===== config.mk =====
export PLATFORM = ihp-sg13g2
export DESIGN_NAME = ps2_host_tx_flat
export DESIGN_NICKNAME = d
export VERILOG_FILES = /design/src/rtl/ps2_pkg.sv /design/src/rtl/ps2_host_tx_if.sv /design/src/rtl/ps2_line_sync.sv /design/src/rtl/ps2_host_tx.sv /design/src/flat_wrapper.sv
export SDC_FILE = /design/constraint.sdc
export NUM_CORES = 1
export LEC_CHECK = 0
export ABC_AREA = 1
export BUFFER_PORTS_ARGS = -buffer_cell sg13g2_buf_2
export CELL_PAD_IN_SITES_DETAIL_PLACEMENT = 0
export CELL_PAD_IN_SITES_GLOBAL_PLACEMENT = 1
export CORE_UTILIZATION = 45
export CTS_BUF_LIST = sg13g2_buf_2 sg13g2_buf_4 sg13g2_buf_8
export CTS_CLUSTER_SIZE = 7
export DETAILED_ROUTE_END_ITERATION = 10
export PLACE_DENSITY = 0.87
export SYNTH_ARGS = -nofsm -noshare
export SYNTH_HDL_FRONTEND = slang
export SYNTH_HIERARCHICAL = 1
export SYNTH_SLANG_ARGS = --single-unit

===== constraint.sdc =====
create_clock -name clk -period 2.9 [get_ports clk]
set_clock_uncertainty 0.15 [all_clocks]
set_input_delay 0.435 -clock clk [delete_from_list [all_inputs] [get_ports clk]]
set_output_delay 0.435 -clock clk [all_outputs]
set_load 0.02 [all_outputs]

===== src/rtl/ps2_pkg.sv =====
// ============================================================================
// Module      : ps2_pkg
// Description : Shared PS/2 FSM state encodings, command bytes and parity.
// Revision    : 1.0
// ============================================================================
`default_nettype none

package ps2_pkg;

   typedef logic [3:0] ps2_state_t;

   localparam ps2_state_t ST_IDLE      = 4'd0;
   localparam ps2_state_t ST_INHIBIT   = 4'd1;
   localparam ps2_state_t ST_RTS       = 4'd2;
   localparam ps2_state_t ST_SHIFT     = 4'd3;
   localparam ps2_state_t ST_STOP      = 4'd4;
   localparam ps2_state_t ST_ACK       = 4'd5;
   localparam ps2_state_t ST_WAIT_IDLE = 4'd6;
   localparam ps2_state_t ST_DONE      = 4'd7;
   localparam ps2_state_t ST_ERROR     = 4'd8;

   localparam logic [7:0] CMD_SET_LEDS = 8'hED;
   localparam logic [7:0] CMD_RESET    = 8'hFF;
   localparam logic [7:0] ACK_BYTE     = 8'hFA;

   // Odd parity bit: 1 when the byte holds an even number of ones.
   function automatic logic odd_parity(input logic [7:0] data);
      return ~^data;
   endfunction

endpackage

`default_nettype wire


===== src/rtl/ps2_host_tx_if.sv =====
// ============================================================================
// Module      : ps2_host_tx_if
// Description : Command-byte handshake between a requester and ps2_host_tx.
// Revision    : 1.0
// ============================================================================
`default_nettype none

interface ps2_host_tx_if;
   logic       tx_valid;
   logic [7:0] tx_data;
   logic       tx_ready;
   logic       tx_done;
   logic       tx_error;
   logic       busy;

   modport master (
      output tx_valid, tx_data,
      input  tx_ready, tx_done, tx_error, busy
   );

   modport slave (
      input  tx_valid, tx_data,
      output tx_ready, tx_done, tx_error, busy
   );
endinterface

`default_nettype wire


===== src/rtl/ps2_line_sync.sv =====
// ============================================================================
// Module      : ps2_line_sync
// Description : Two-flop synchroniser for a PS/2 line with falling-edge detect.
// Revision    : 1.0
// ============================================================================
`default_nettype none

module ps2_line_sync (
   input  wire logic clk,
   input  wire logic reset,
   input  wire logic i_line,
   output logic      o_sync,
   output logic      o_fell
);

   logic r_meta;
   logic r_sync;
   logic r_prev;

   // Flops reset high to match the idle (pulled-up) line, so no false edge after reset.
   always_ff @(posedge clk or negedge reset) begin
      if (!reset) begin
         r_meta <= 1'b1;
         r_sync <= 1'b1;
         r_prev <= 1'b1;
      end else begin
         r_meta <= i_line;
         r_sync <= r_meta;
         r_prev <= r_sync;
      end
   end

   assign o_sync = r_sync;
   assign o_fell = r_prev & ~r_sync;

endmodule

`default_nettype wire


===== src/rtl/ps2_host_tx.sv =====
// ============================================================================
// Module      : ps2_host_tx
// Description : Host-to-device PS/2 transmitter: inhibit, RTS, shift, stop, ACK.
// Revision    : 1.0
// ============================================================================
`default_nettype none

module ps2_host_tx
   import ps2_pkg::*;
#(
   parameter int unsigned INHIBIT_CYCLES = 5000,
   parameter int unsigned START_TIMEOUT  = 750000,
   parameter int unsigned FRAME_TIMEOUT  = 100000
) (
   input  wire logic      clk,
   input  wire logic      reset,
   ps2_host_tx_if.slave   tx_if,
   input  wire logic      ps2_clock_in,
   input  wire logic      ps2_data_in,
   output logic           ps2_clock_oe,
   output logic           ps2_data_oe
);

   localparam int unsigned c_timer_max =
      (INHIBIT_CYCLES > START_TIMEOUT)
         ? ((INHIBIT_CYCLES > FRAME_TIMEOUT) ? INHIBIT_CYCLES : FRAME_TIMEOUT)
         : ((START_TIMEOUT  > FRAME_TIMEOUT) ? START_TIMEOUT  : FRAME_TIMEOUT);
   localparam int c_timer_w = $clog2(c_timer_max);

   localparam logic [c_timer_w-1:0] c_inhibit_load = c_timer_w'(INHIBIT_CYCLES - 1);
   localparam logic [c_timer_w-1:0] c_start_load   = c_timer_w'(START_TIMEOUT - 1);
   localparam logic [c_timer_w-1:0] c_frame_load   = c_timer_w'(FRAME_TIMEOUT - 1);
   localparam logic [c_timer_w-1:0] c_timer_one    = c_timer_w'(1);

   ps2_state_t           r_state;
   logic [8:0]           r_shift;
   logic [3:0]           r_bit_cnt;
   logic [c_timer_w-1:0] r_timer;
   logic                 r_clock_oe;
   logic                 r_data_oe;
   logic                 r_data_meta;
   logic                 r_data_sync;
   logic                 w_clk_sync;
   logic                 w_clk_fell;
   logic                 w_timer_zero;

   ps2_line_sync u_clock_sync (
      .clk    (clk),
      .reset  (reset),
      .i_line (ps2_clock_in),
      .o_sync (w_clk_sync),
      .o_fell (w_clk_fell)
   );

   always_ff @(posedge clk or negedge reset) begin
      if (!reset) begin
         r_data_meta <= 1'b1;
         r_data_sync <= 1'b1;
      end else begin
         r_data_meta <= ps2_data_in;
         r_data_sync <= r_data_meta;
      end
   end

   assign w_timer_zero = (r_timer == '0);

   always_ff @(posedge clk or negedge reset) begin
      if (!reset) begin
         r_state    <= ST_IDLE;
         r_shift    <= '0;
         r_bit_cnt  <= '0;
         r_timer    <= '0;
         r_clock_oe <= 1'b0;
         r_data_oe  <= 1'b0;
      end else begin
         case (r_state)
            ST_IDLE: begin
               if (tx_if.tx_valid) begin
                  r_shift    <= {odd_parity(tx_if.tx_data), tx_if.tx_data};
                  r_bit_cnt  <= '0;
                  r_timer    <= c_inhibit_load;
                  r_clock_oe <= 1'b1;
                  r_data_oe  <= 1'b0;
                  r_state    <= ST_INHIBIT;
               end
            end

            // Data goes low one cycle before clock is released so RTS is clean.
            ST_INHIBIT: begin
               if (w_timer_zero) begin
                  r_clock_oe <= 1'b0;
                  r_data_oe  <= 1'b1;
                  r_timer    <= c_start_load;
                  r_state    <= ST_RTS;
               end else begin
                  if (r_timer == c_timer_one) begin
                     r_data_oe <= 1'b1;
                  end
                  r_timer <= r_timer - c_timer_one;
               end
            end

            ST_RTS: begin
               if (w_clk_fell) begin
                  r_timer <= c_frame_load;
                  r_state <= ST_SHIFT;
               end else if (w_timer_zero) begin
                  r_clock_oe <= 1'b0;
                  r_data_oe  <= 1'b0;
                  r_state    <= ST_ERROR;
               end else begin
                  r_timer <= r_timer - c_timer_one;
               end
            end

            ST_SHIFT, ST_STOP, ST_ACK, ST_WAIT_IDLE: begin
               if (w_timer_zero) begin
                  r_clock_oe <= 1'b0;
                  r_data_oe  <= 1'b0;
                  r_state    <= ST_ERROR;
               end else begin
                  r_timer <= r_timer - c_timer_one;
                  case (r_state)
                     ST_SHIFT: begin
                        if (w_clk_fell) begin
                           r_data_oe <= ~r_shift[0];
                           r_shift   <= {1'b0, r_shift[8:1]};
                           r_bit_cnt <= r_bit_cnt + 4'd1;
                           if (r_bit_cnt == 4'd8) begin
                              r_state <= ST_STOP;
                           end
                        end
                     end
                     ST_STOP: begin
                        if (w_clk_fell) begin
                           r_data_oe <= 1'b0;
                           r_state   <= ST_ACK;
                        end
                     end
                     ST_ACK: begin
                        if (w_clk_fell) begin
                           r_state <= r_data_sync ? ST_ERROR : ST_WAIT_IDLE;
                        end
                     end
                     default: begin
                        if (r_data_sync && w_clk_sync) begin
                           r_state <= ST_DONE;
                        end
                     end
                  endcase
               end
            end

            ST_DONE, ST_ERROR: begin
               r_state <= ST_IDLE;
            end

            default: begin
               r_clock_oe <= 1'b0;
               r_data_oe  <= 1'b0;
               r_state    <= ST_IDLE;
            end
         endcase
      end
   end

   assign tx_if.tx_ready = (r_state == ST_IDLE);
   assign tx_if.busy     = (r_state != ST_IDLE);
   assign tx_if.tx_done  = (r_state == ST_DONE);
   assign tx_if.tx_error = (r_state == ST_ERROR);
   assign ps2_clock_oe   = r_clock_oe;
   assign ps2_data_oe    = r_data_oe;

endmodule

`default_nettype wire

===== src/flat_wrapper.sv =====
// flat-port wrapper written by rule: the top's interface ports become plain ports
module ps2_host_tx_flat import ps2_pkg::*;
#(
   parameter int unsigned INHIBIT_CYCLES = 5000,
   parameter int unsigned START_TIMEOUT  = 750000,
   parameter int unsigned FRAME_TIMEOUT  = 100000
)
  (clk, reset, ps2_clock_in, ps2_data_in, ps2_clock_oe, ps2_data_oe, tx_if_tx_valid, tx_if_tx_data, tx_if_tx_ready, tx_if_tx_done, tx_if_tx_error, tx_if_busy);
  ps2_host_tx_if tx_if_i ();
  input  wire logic clk;
  input  wire logic reset;
  input  wire logic ps2_clock_in;
  input  wire logic ps2_data_in;
  output logic ps2_clock_oe;
  output logic ps2_data_oe;
  input wire logic [$bits(tx_if_i.tx_valid)-1:0] tx_if_tx_valid;
  input wire logic [$bits(tx_if_i.tx_data)-1:0] tx_if_tx_data;
  output wire logic [$bits(tx_if_i.tx_ready)-1:0] tx_if_tx_ready;
  output wire logic [$bits(tx_if_i.tx_done)-1:0] tx_if_tx_done;
  output wire logic [$bits(tx_if_i.tx_error)-1:0] tx_if_tx_error;
  output wire logic [$bits(tx_if_i.busy)-1:0] tx_if_busy;
  assign tx_if_i.tx_valid = tx_if_tx_valid;
  assign tx_if_i.tx_data = tx_if_tx_data;
  assign tx_if_tx_ready = tx_if_i.tx_ready;
  assign tx_if_tx_done = tx_if_i.tx_done;
  assign tx_if_tx_error = tx_if_i.tx_error;
  assign tx_if_busy = tx_if_i.busy;
  ps2_host_tx #(.INHIBIT_CYCLES(INHIBIT_CYCLES), .START_TIMEOUT(START_TIMEOUT), .FRAME_TIMEOUT(FRAME_TIMEOUT)) u_core (.clk(clk), .reset(reset), .tx_if(tx_if_i), .ps2_clock_in(ps2_clock_in), .ps2_data_in(ps2_data_in), .ps2_clock_oe(ps2_clock_oe), .ps2_data_oe(ps2_data_oe));
endmodule

==> results of run 1 <==
[metrics by stage]
stage	instances	setup WS, ps	utilization (%)	instance area (µm²)	power, µW
after floorplan	342	1370	-	4690	1960
after CTS	379	1030	50.3	5030	2450
after global placement	366	1120	48.8	4880	2190
after detailed placement	366	1060	48.8	4880	2200
after global routing	379	765	50.3	5030	2620
final	379	1050	50.3	5030	2440
[logic make-up after synthesis]
kind of cell | share of synthesized area (%)
compound gates | 9.47
xor+xnor | 3.71
buf+inv | 7.43
flops | 45.9
mux | 3.09
simple gates | 30.4
[cell usage after synthesis]
master,number
nand2b_1,3
a22oi_1,10
inv_1,48
nor2_1,28
nor3_1,7
nand3_1,33
o21ai_1,21
nand4_1,2
a21o_1,2
nor2b_1,3
nor2_2,6
inv_4,2
nand2_2,3
dfrbpq_1,44
buf_2,3
nor2b_2,1
nand2_1,89
buf_1,2
xnor2_1,12
buf_8,1
a21oi_1,10
nand3b_1,2
mux2_1,8
a21oi_2,2
[power by group through the flow]
stage | clock [µW] | combinational [µW] | sequential [µW]
after CTS | 258 | 955 | 1240
final | 247 | 951 | 1240
after global placement | 0 | 940 | 1250
after detailed placement | 0 | 950 | 1250
after floorplan | 0 | 733 | 1230
after global routing | 277 | 1080 | 1260
[routing by layer]
metal | up-vias | track usage (%) | share of wire, %
Metal1 | 1208 | - | -
Metal2 | 959 | 14.8 | 52
Metal3 | 32 | 9.79 | 45
Metal4 | 0 | 0 | 2.2
Metal5 | - | 0 | 0
[state kept, by name, summed over array words and instances (netlist names)]
signal	count
u_core/u_clock_sync/r_meta	1
u_core/ps2_clock_oe	1
u_core/r_bit_cnt	4
u_core/ps2_data_oe	1
u_core/r_data_meta	1
u_core/r_data_sync	1
u_core/r_shift	9
u_core/u_clock_sync/o_sync	1
u_core/r_timer	20
u_core/u_clock_sync/r_prev	1
u_core/r_state	4
[placed cells by master (no fill, tap or decap), types with 12 or more instances in the layout]
cell,instances
o21ai_1,21
nor2_1,28
nand3_1,33
buf_2,18
xnor2_1,12
nand2_1,89
dfrbpq_1,44
buf_1,12
inv_1,52
[area by class of cell]
class	count	area [µm²]
clock buffers	9	131
clock inverters	4	21.8
fillers	628	4970
inverters	50	283
multi-input cells	242	2190
flip-flops and latches	44	2160
repair buffers	30	250
[final timing paths]
path,start,endpoint,slack (ps)
hold / removal,u_core/r_data_meta$_DFF_PN1_,u_core/r_data_sync$_DFF_PN1_,50
setup / recovery,u_core/r_timer[0]$_DFFE_PN0P_,u_core/r_shift[4]$_DFFE_PN0P_,1050
max in group asynchronous,reset,u_core/r_timer[5]$_DFFE_PN0P_,1610
setup reg to reg,u_core/r_timer[0]$_DFFE_PN0P_,u_core/r_shift[4]$_DFFE_PN0P_,1050
min in group asynchronous,reset,u_core/u_clock_sync/r_meta$_DFF_PN1_,240
hold reg to reg,u_core/r_data_meta$_DFF_PN1_,u_core/r_data_sync$_DFF_PN1_,50
[critical path: stages (launching register included)]
cell      delay, ps
dfrbpq_1        200
nor2_2          120
nand3_1         130
nor2b_2         160
nand4_1         340
nand3_1         110
nand2_2         120
nand2_2          80
buf_1           170
nand2_1          80
nand2_1          50
==> out/metrics.cfg, run 1 <==
[synth]
syn_area_um2=4690
synth_warnings=5
syn_inst=342
synth_top_area_cell=dfrbpq_1
syn_area_per_cell_um2=13.7
yosys-top-cells-area=dfrbpq_1, nand2_1, nand3_1
synth_fp_nets=355
ys_ff_latch=44
ys_seq_area_share_pct=45.9
synth.distinct_cells=24
yosysTopAreaCellShare_pct=45.9

[sta]
setup_violations=0
maxSlewHeadroom_pct=81.8
min_period_ps=1850
fin_setup_tns_ps=0
clock.fmax_mhz=540
finalMaxSlewViolations=0
hold_viol=0
finalCritPeriodShare_pct=63.8
rsz0062_at_grt=false
worstMarginPinSlew_ps=457
drv_fanout=0
whs_ps=48.0

[clock_network]
clock-sinks=44
clk_latency_ps=230
clk_pin_slew_ps=40
clockBufferDepth=2
cts_tree=built
cts-resized-gates=0
cts_root_buf=buf_4
cts.htree.levels=3
cts_buffers=9
hold_buffers=0
cts_setup_buffers=0

[floorplan]
start_util_pct=46.9
coreArea_um2=10000
rows=26
die_height_um=137
die_w_um=137
tap_cells=0
io_pins=19
die-area_um2=18800

[worst_hold_path]
min_path_cells=0
hold_class=reg -> reg

[drt]
antenna_left=0
route.metal4.wl_um=166
drc=0
via_per_inst=5.80
wirelength_mm=7.69
wl_metal2_mm=4.03
firstDrtPassIters=4
routedWlPerCell_um=20.3
wl_metal3_mm=3.49
first_iter_violations=161
vias=2199

[worst_setup_path]
cp_max_fo=8
cp-end-kind=flip-flop
path_class=reg -> reg
crit_required_ps=2860
startpoint_type=flip-flop
cp.arrival_ps=1810
worstRegToRegCells=10

[global_routing]
antenna_found_initial=0
grt_pass1_vias=2368
track_usage_pct=5.99
grt_max_degree=9
grt_pass1_wl_mm=13.2
overflow=0

[power]
power_frac_seq_pct=50.8
p_sw_uw=837
powerDensity_nw_per_um2=484
p_int_uw=1600
p_comb_share_pct=39.0
clockPowerShare_pct=10.1
vdd_drop_max_mv=4.41
leakagePower_uw=0.323
swShare_pct=34.4

[finish]
n_antenna_cell=0
drive_above_1_share_pct=10.8
nNetsFinal=390
area_delta_synth_final_pct=7.19

[placed_design]
place_congestion=0.488
io_buffers=18
dp_hpwl_mm=6.08

[run_status]
status=completed

[job]
drv_cap=0

Power figures use the tool's default switching activity.
==> run 2, diff against run 1 <==
Settings changed: CORE_UTILIZATION 45 to 43.
Clock period 2.9 ns to 1.6 ns, I/O delays scaled along.
==> out/metrics.cfg, run 2 (same netlist as run 1, synthesis figures left out) <==
[run_status]
status=completed  ; unchanged

[clock_network]
clockBufferDepth=2  ; unchanged
clock-sinks=44  ; unchanged
clk_pin_slew_ps=50  ; was 40 ps
cts_tree=built  ; unchanged
clk_latency_ps=230  ; about the same
cts_buffers=9  ; unchanged
cts_root_buf=buf_4  ; unchanged
cts.htree.levels=3  ; unchanged

[drt]
via_per_inst=5.78  ; was 5.80
firstDrtPassIters=4  ; unchanged
antenna_left=0  ; unchanged
routedWlPerCell_um=19.7  ; was 20.3 µm
wirelength_mm=8.05  ; was 7.69 mm
vias=2357  ; was 2,199
drc=0  ; unchanged
first_iter_violations=116  ; was 161

[job]
drv_cap=0  ; unchanged

[worst_setup_path]
cp.buffers_inverters=3  ; was 1
crit_slowest_cell=dfrbpq_1  ; was nand4_1
cp_max_fo=8  ; unchanged
crit_required_ps=1560  ; was 2860 ps
cp.arrival_ps=1450  ; was 1810 ps
startpoint_type=flip-flop  ; unchanged
path_class=reg -> reg  ; unchanged
cp_top_family=buffers and inverters  ; was simple AND/OR/NAND/NOR gates
cp-end-kind=flip-flop  ; unchanged
crit_chain=inv_1 > o21ai_1 > nand2_1 > buf_2 > buf_2 > mux2_1 > nand3_1 > nand2_1  ; was nor2_2 > nand3_1 > nor2b_2 > nand4_1 > nand3_1 > nand2_2 > nand2_2 > buf_1 > nand2_1 > nand2_1
slowest_delay_ps=240  ; was 340 ps

[global_routing]
grt_max_degree=9  ; unchanged
overflow=0  ; unchanged
antenna_found_initial=0  ; unchanged
grt_pass1_wl_mm=13.2  ; about the same
grt_pass1_vias=2289  ; was 2,368
track_usage_pct=5.90  ; was 5.99%

[power]
total_power_uw=4600  ; was 2440 µW
leakagePower_uw=0.350  ; was 0.323 µW
vdd_drop_max_mv=5.13  ; was 4.41 mV
powerDensity_nw_per_um2=869  ; was 484 nW/µm²

[floorplan]
start_util_pct=44.1  ; was 46.9%
die_w_um=139  ; was 137 µm
rows=27  ; was 26
tap_cells=0  ; unchanged
die-area_um2=19400  ; was 18,800 µm²
coreArea_um2=10600  ; was 10,000 µm²
io_pins=19  ; unchanged
die_height_um=139  ; was 137 µm

[sta]
finalMaxSlewViolations=0  ; unchanged
worstMarginPinSlew_ps=229  ; was 457 ps
fin_setup_tns_ps=0  ; unchanged
clock.fmax_mhz=674  ; was 540 MHz
drv_fanout=0  ; unchanged
maxSlewHeadroom_pct=90.9  ; was 81.8%
min_period_ps=1480  ; was 1850 ps
whs_ps=53.4  ; was 48.0 ps
hold_viol=0  ; unchanged
setup_violations=0  ; unchanged
finalCritPeriodShare_pct=92.8  ; was 63.8%

[finish]
n_antenna_cell=0  ; unchanged
final_cell_area_um2=5300  ; was 5030 µm²
final_common_cell=nand2_1  ; unchanged
area_delta_synth_final_pct=12.9  ; was 7.19%
top_register=u_core/r_timer  ; unchanged
largest_reg_flops=20  ; unchanged
nNetsFinal=419  ; was 390
layout_common_cells=nand2_1, inv_1, dfrbpq_1, nand3_1, buf_1  ; was nand2_1, inv_1, dfrbpq_1, nand3_1, nor2_1
largestRegisters=u_core/r_timer: 20 flops, u_core/r_shift: 9 flops  ; unchanged
drive_above_1_share_pct=12.3  ; was 10.8%

[worst_hold_path]
hold_class=reg -> reg  ; unchanged

[placed_design]
dp_hpwl_mm=6.36  ; was 6.08 mm
place_congestion=0.485  ; was 0.488
dpl-instance-area_um2=5000  ; was 4880 µm²
io_buffers=18  ; unchanged

-- run 2: stage by stage --
stage | worst slack, ps | utilization, % | cells
6_report | 115 | 49.8 | 408
5_1_grt | -1.76 | 49.8 | 408
3_3_place_gp | 124 | 47.1 | 380
3_5_place_dp | 78.9 | 47.1 | 380
2_1_floorplan | 67.8 | - | 342
4_1_cts | 56.5 | 48.8 | 395
-- run 2: cell type report --
type,instances,area [µm²]
clock inverters,4,21.8
inverters,50,283
repair buffers,59,506
multi-input cells,242,2200
flip-flops and latches,44,2160
clock buffers,9,131
fillers,663,5330
-- run 2: final timing paths --
| check | startpoint | end | slack (ps) | cells past startpoint |
|---|---|---|---|---|
| worst min register to register | u_core/u_clock_sync/r_meta$_DFF_PN1_ | u_core/u_clock_sync/o_sync$_DFF_PN1_ | 50 | 0 |
| worst max register to register | u_core/r_state[1]$_DFFE_PN0P_ | u_core/r_shift[6]$_DFFE_PN0P_ | 120 | 8 |
| worst min-delay path | u_core/u_clock_sync/r_meta$_DFF_PN1_ | u_core/u_clock_sync/o_sync$_DFF_PN1_ | 50 | 0 |
| worst max-delay path | u_core/r_state[1]$_DFFE_PN0P_ | u_core/r_shift[6]$_DFFE_PN0P_ | 120 | 8 |
| max in group asynchronous | reset | u_core/r_state[0]$_DFFE_PN0P_ | 850 | 3 |
| min in group asynchronous | reset | u_core/u_clock_sync/r_meta$_DFF_PN1_ | 100 | 1 |
-- run 2: timing repair --
action | 4_1_cts | 5_1_grt
gates resized for setup | 0 | 3
setup endpoints to repair | 0 | 21
endpoints found under the hold margin | 2 | 0
hold buffers | 2 | 0
setup buffers | 0 | 13
-- run 2: where the power goes --
part | switching, µW | internal [µW]
combinational | 1160 | 737
clock | 243 | 214
sequential | 169 | 2080
total | 1580 | 3030
-- run 2: routing by layer --
metal   wire (µm)  GRT usage [%]  up-vias
Metal5         28              0        -
Metal4        181              0        3
Metal1          -              -     1263
Metal2       4330           15.3     1037
Metal3       3510           9.10       54
==> run 3, diff against run 2 <==
--- a/config.mk
+++ b/config.mk
@@ -11,3 +11,4 @@
 export CELL_PAD_IN_SITES_GLOBAL_PLACEMENT = 1
-export CORE_UTILIZATION = 43
+export CORE_MARGIN = 20
+export CORE_UTILIZATION = 45
 export CTS_BUF_LIST = sg13g2_buf_2 sg13g2_buf_4 sg13g2_buf_8
==> constraint.sdc (replaced) <==
create_clock -name clk -period 1.9 [get_ports clk]
set_clock_uncertainty 0.15 [all_clocks]
set_input_delay 0.285 -clock clk [delete_from_list [all_inputs] [get_ports clk]]
set_output_delay 0.285 -clock clk [all_outputs]
set_load 0.005 [all_outputs]
==> out/metrics.cfg, run 3 (same netlist as run 1, synthesis figures left out) <==
[run_status]
status=completed  ; unchanged

[sta]
rsz0062_at_grt=false
drv_fanout=0  ; unchanged
clock.fmax_mhz=596  ; was 674 MHz
whs_ps=47.7  ; was 53.4 ps
maxSlewHeadroom_pct=90.4  ; was 90.9%
worstMarginPinSlew_ps=240  ; was 229 ps
finalCritPeriodShare_pct=88.3  ; was 92.8%
hold_viol=0  ; unchanged
setup_violations=0  ; unchanged
fin_setup_tns_ps=0  ; unchanged
min_period_ps=1680  ; was 1480 ps
finalMaxSlewViolations=0  ; unchanged

[global_routing]
antenna_found_initial=0  ; unchanged
track_usage_pct=5.96  ; was 5.90%
grt_pass1_vias=2364  ; was 2,289
grt_pass1_wl_mm=13.4  ; was 13.2 mm
grt_max_degree=9  ; unchanged
overflow=0  ; unchanged

[placed_design]
dp_hpwl_mm=6.20  ; was 6.36 mm
place_congestion=0.491  ; was 0.485
io_buffers=18  ; unchanged

[drt]
antenna_left=0  ; unchanged
wirelength_mm=7.92  ; was 8.05 mm
first_iter_violations=118  ; was 116
via_per_inst=5.76  ; was 5.78
top_layer=Metal5  ; unchanged
vias=2223  ; was 2,357
wl_metal2_mm=4.20  ; was 4.33 mm
route.metal4.wl_um=43  ; was 181 µm
wl_metal3_mm=3.66  ; was 3.51 mm
firstDrtPassIters=4  ; unchanged
routedWlPerCell_um=20.5  ; was 19.7 µm
drc=0  ; unchanged

[floorplan]
die-area_um2=20200  ; was 19,400 µm²
rows=26  ; was 27
die_height_um=142  ; was 139 µm
die_w_um=142  ; was 139 µm
start_util_pct=46.9  ; was 44.1%
tap_cells=0  ; unchanged
coreArea_um2=10000  ; was 10,600 µm²
io_pins=19  ; unchanged

[clock_network]
clk_pin_slew_ps=50  ; about the same
clk_latency_ps=240  ; was 230 ps
cts_buffers=9  ; unchanged
cts.htree.levels=3  ; unchanged
cts_setup_buffers=0  ; unchanged
clock-sinks=44  ; unchanged
clockBufferDepth=2  ; unchanged
cts_root_buf=buf_4  ; unchanged
cts_tree=built  ; unchanged

[worst_setup_path]
reg2reg_from=u_core/r_state[2]$_DFFE_PN0P_  ; was u_core/r_state[1]$_DFFE_PN0P_
path_class=reg -> reg  ; unchanged
path_common_cell=inv_1
cp_max_fo=7  ; was 8
crit_chain=inv_1 > nor2_1 > o21ai_1 > inv_1 > a21oi_1 > nor2_2 > inv_1 > nor2_1 > a21oi_2 > o21ai_1  ; was inv_1 > o21ai_1 > nand2_1 > buf_2 > buf_2 > mux2_1 > nand3_1 > nand2_1
crit_slowest_cell=dfrbpq_1  ; unchanged
startpoint_type=flip-flop  ; unchanged
worstRegToRegCells=10  ; was 8
crit_required_ps=1860  ; was 1560 ps
slowest_delay_ps=230  ; was 240 ps
cp-end-kind=flip-flop  ; unchanged
rrSetupSlack_ps=220  ; was 120 ps
cp_top_family=simple AND/OR/NAND/NOR gates  ; was buffers and inverters
timing.rr.end=u_core/r_timer[6]$_DFFE_PN0P_  ; was u_core/r_shift[6]$_DFFE_PN0P_
cp.arrival_ps=1630  ; was 1450 ps
cp.buffers_inverters=3  ; unchanged

[worst_hold_path]
hold_start=u_core/r_data_meta$_DFF_PN1_  ; was u_core/u_clock_sync/r_meta$_DFF_PN1_
hold_class=reg -> reg  ; unchanged
min_path_cells=0  ; unchanged
min_to=u_core/r_data_sync$_DFF_PN1_  ; was u_core/u_clock_sync/o_sync$_DFF_PN1_

[power]
leakagePower_uw=0.324  ; was 0.350 µW
vdd_drop_max_mv=8.93  ; was 5.13 mV
powerDensity_nw_per_um2=727  ; was 869 nW/µm²
total_power_uw=3720  ; was 4600 µW

[job]
drv_cap=0  ; unchanged

[finish]
num-fill-cells=602  ; was 663
layout_common_cells=nand2_1, inv_1, dfrbpq_1, nand3_1, nor2_1  ; was nand2_1, inv_1, dfrbpq_1, nand3_1, buf_1
top_register=u_core/r_timer  ; unchanged
drive_above_1_share_pct=11.7  ; was 12.3%
final_util_pct=51.1  ; was 49.8%
largest_reg_flops=20  ; unchanged
largestRegisters=u_core/r_timer: 20 flops, u_core/r_shift: 9 flops  ; unchanged
area_delta_synth_final_pct=8.93  ; was 12.9%
final_common_cell=nand2_1  ; unchanged
nNetsFinal=397  ; was 419
n_antenna_cell=0  ; unchanged
seq_area_um2=2160  ; unchanged
multi_input_area_um2=2200  ; about the same

==> run 3: worst max-delay path by stage <==
stage                     slack [ps]                             to                          start  cells after the start
final                            220  u_core/r_timer[6]$_DFFE_PN0P_  u_core/r_state[2]$_DFFE_PN0P_                     10
after global routing              70  u_core/r_timer[6]$_DFFE_PN0P_  u_core/r_state[2]$_DFFE_PN0P_                     10
after CTS                         90  u_core/r_timer[6]$_DFFE_PN0P_  u_core/r_state[2]$_DFFE_PN0P_                     10
after detailed placement         110  u_core/r_timer[6]$_DFFE_PN0P_  u_core/r_state[2]$_DFFE_PN0P_                     10
after global placement            80  u_core/r_timer[6]$_DFFE_PN0P_  u_core/r_state[1]$_DFFE_PN0P_                     10
after floorplan                  510  u_core/r_timer[5]$_DFFE_PN0P_  u_core/r_timer[0]$_DFFE_PN0P_                      8
==> run 3: layer usage <==
metal	track usage, %	up-vias
Metal5	0	-
Metal4	0	2
Metal3	9.89	14
Metal2	14.5	987
Metal1	-	1220
==> run 3: cell type report <==
cell class / instances / area share [%]
clock buffer: 9 / 2.56
timing repair buffer: 37 / 6.32
inverter: 50 / 5.54
clock inverter: 4 / 0.426
sequential: 44 / 42.2
multi-input combinational: 242 / 43.0
==> run 3: where the power goes <==
group,switching [µW],internal (µW)
sequential,141,1750
clock,209,180
combinational,915,526
total,1260,2450
==> run 3: worst reg2reg max path: cells and delay by family, from the launching register on <==
kind / cells / stage delay (ps)
DFF: 1 / 230
AOI/OAI and AO/OA: 4 / 430
and+or+nand+nor: 3 / 510
buffers and inverters: 3 / 240
==> run 3: what timing repair did <==
action / in CTS / in global routing
endpoints found under the setup margin: 0 / 8
gates resized for setup: 0 / 2
hold buffers: 2 / 0
hold endpoints to repair: 2 / 0
==> run 3: stage by stage <==
step	worst slack, ps	instance area (µm²)	cells
global placement	84.6	4920	371
global route	70.2	5110	386
finish	222	5110	386
floorplan	506	4690	342
CTS	91.5	5100	386
detailed placement	114	4920	371
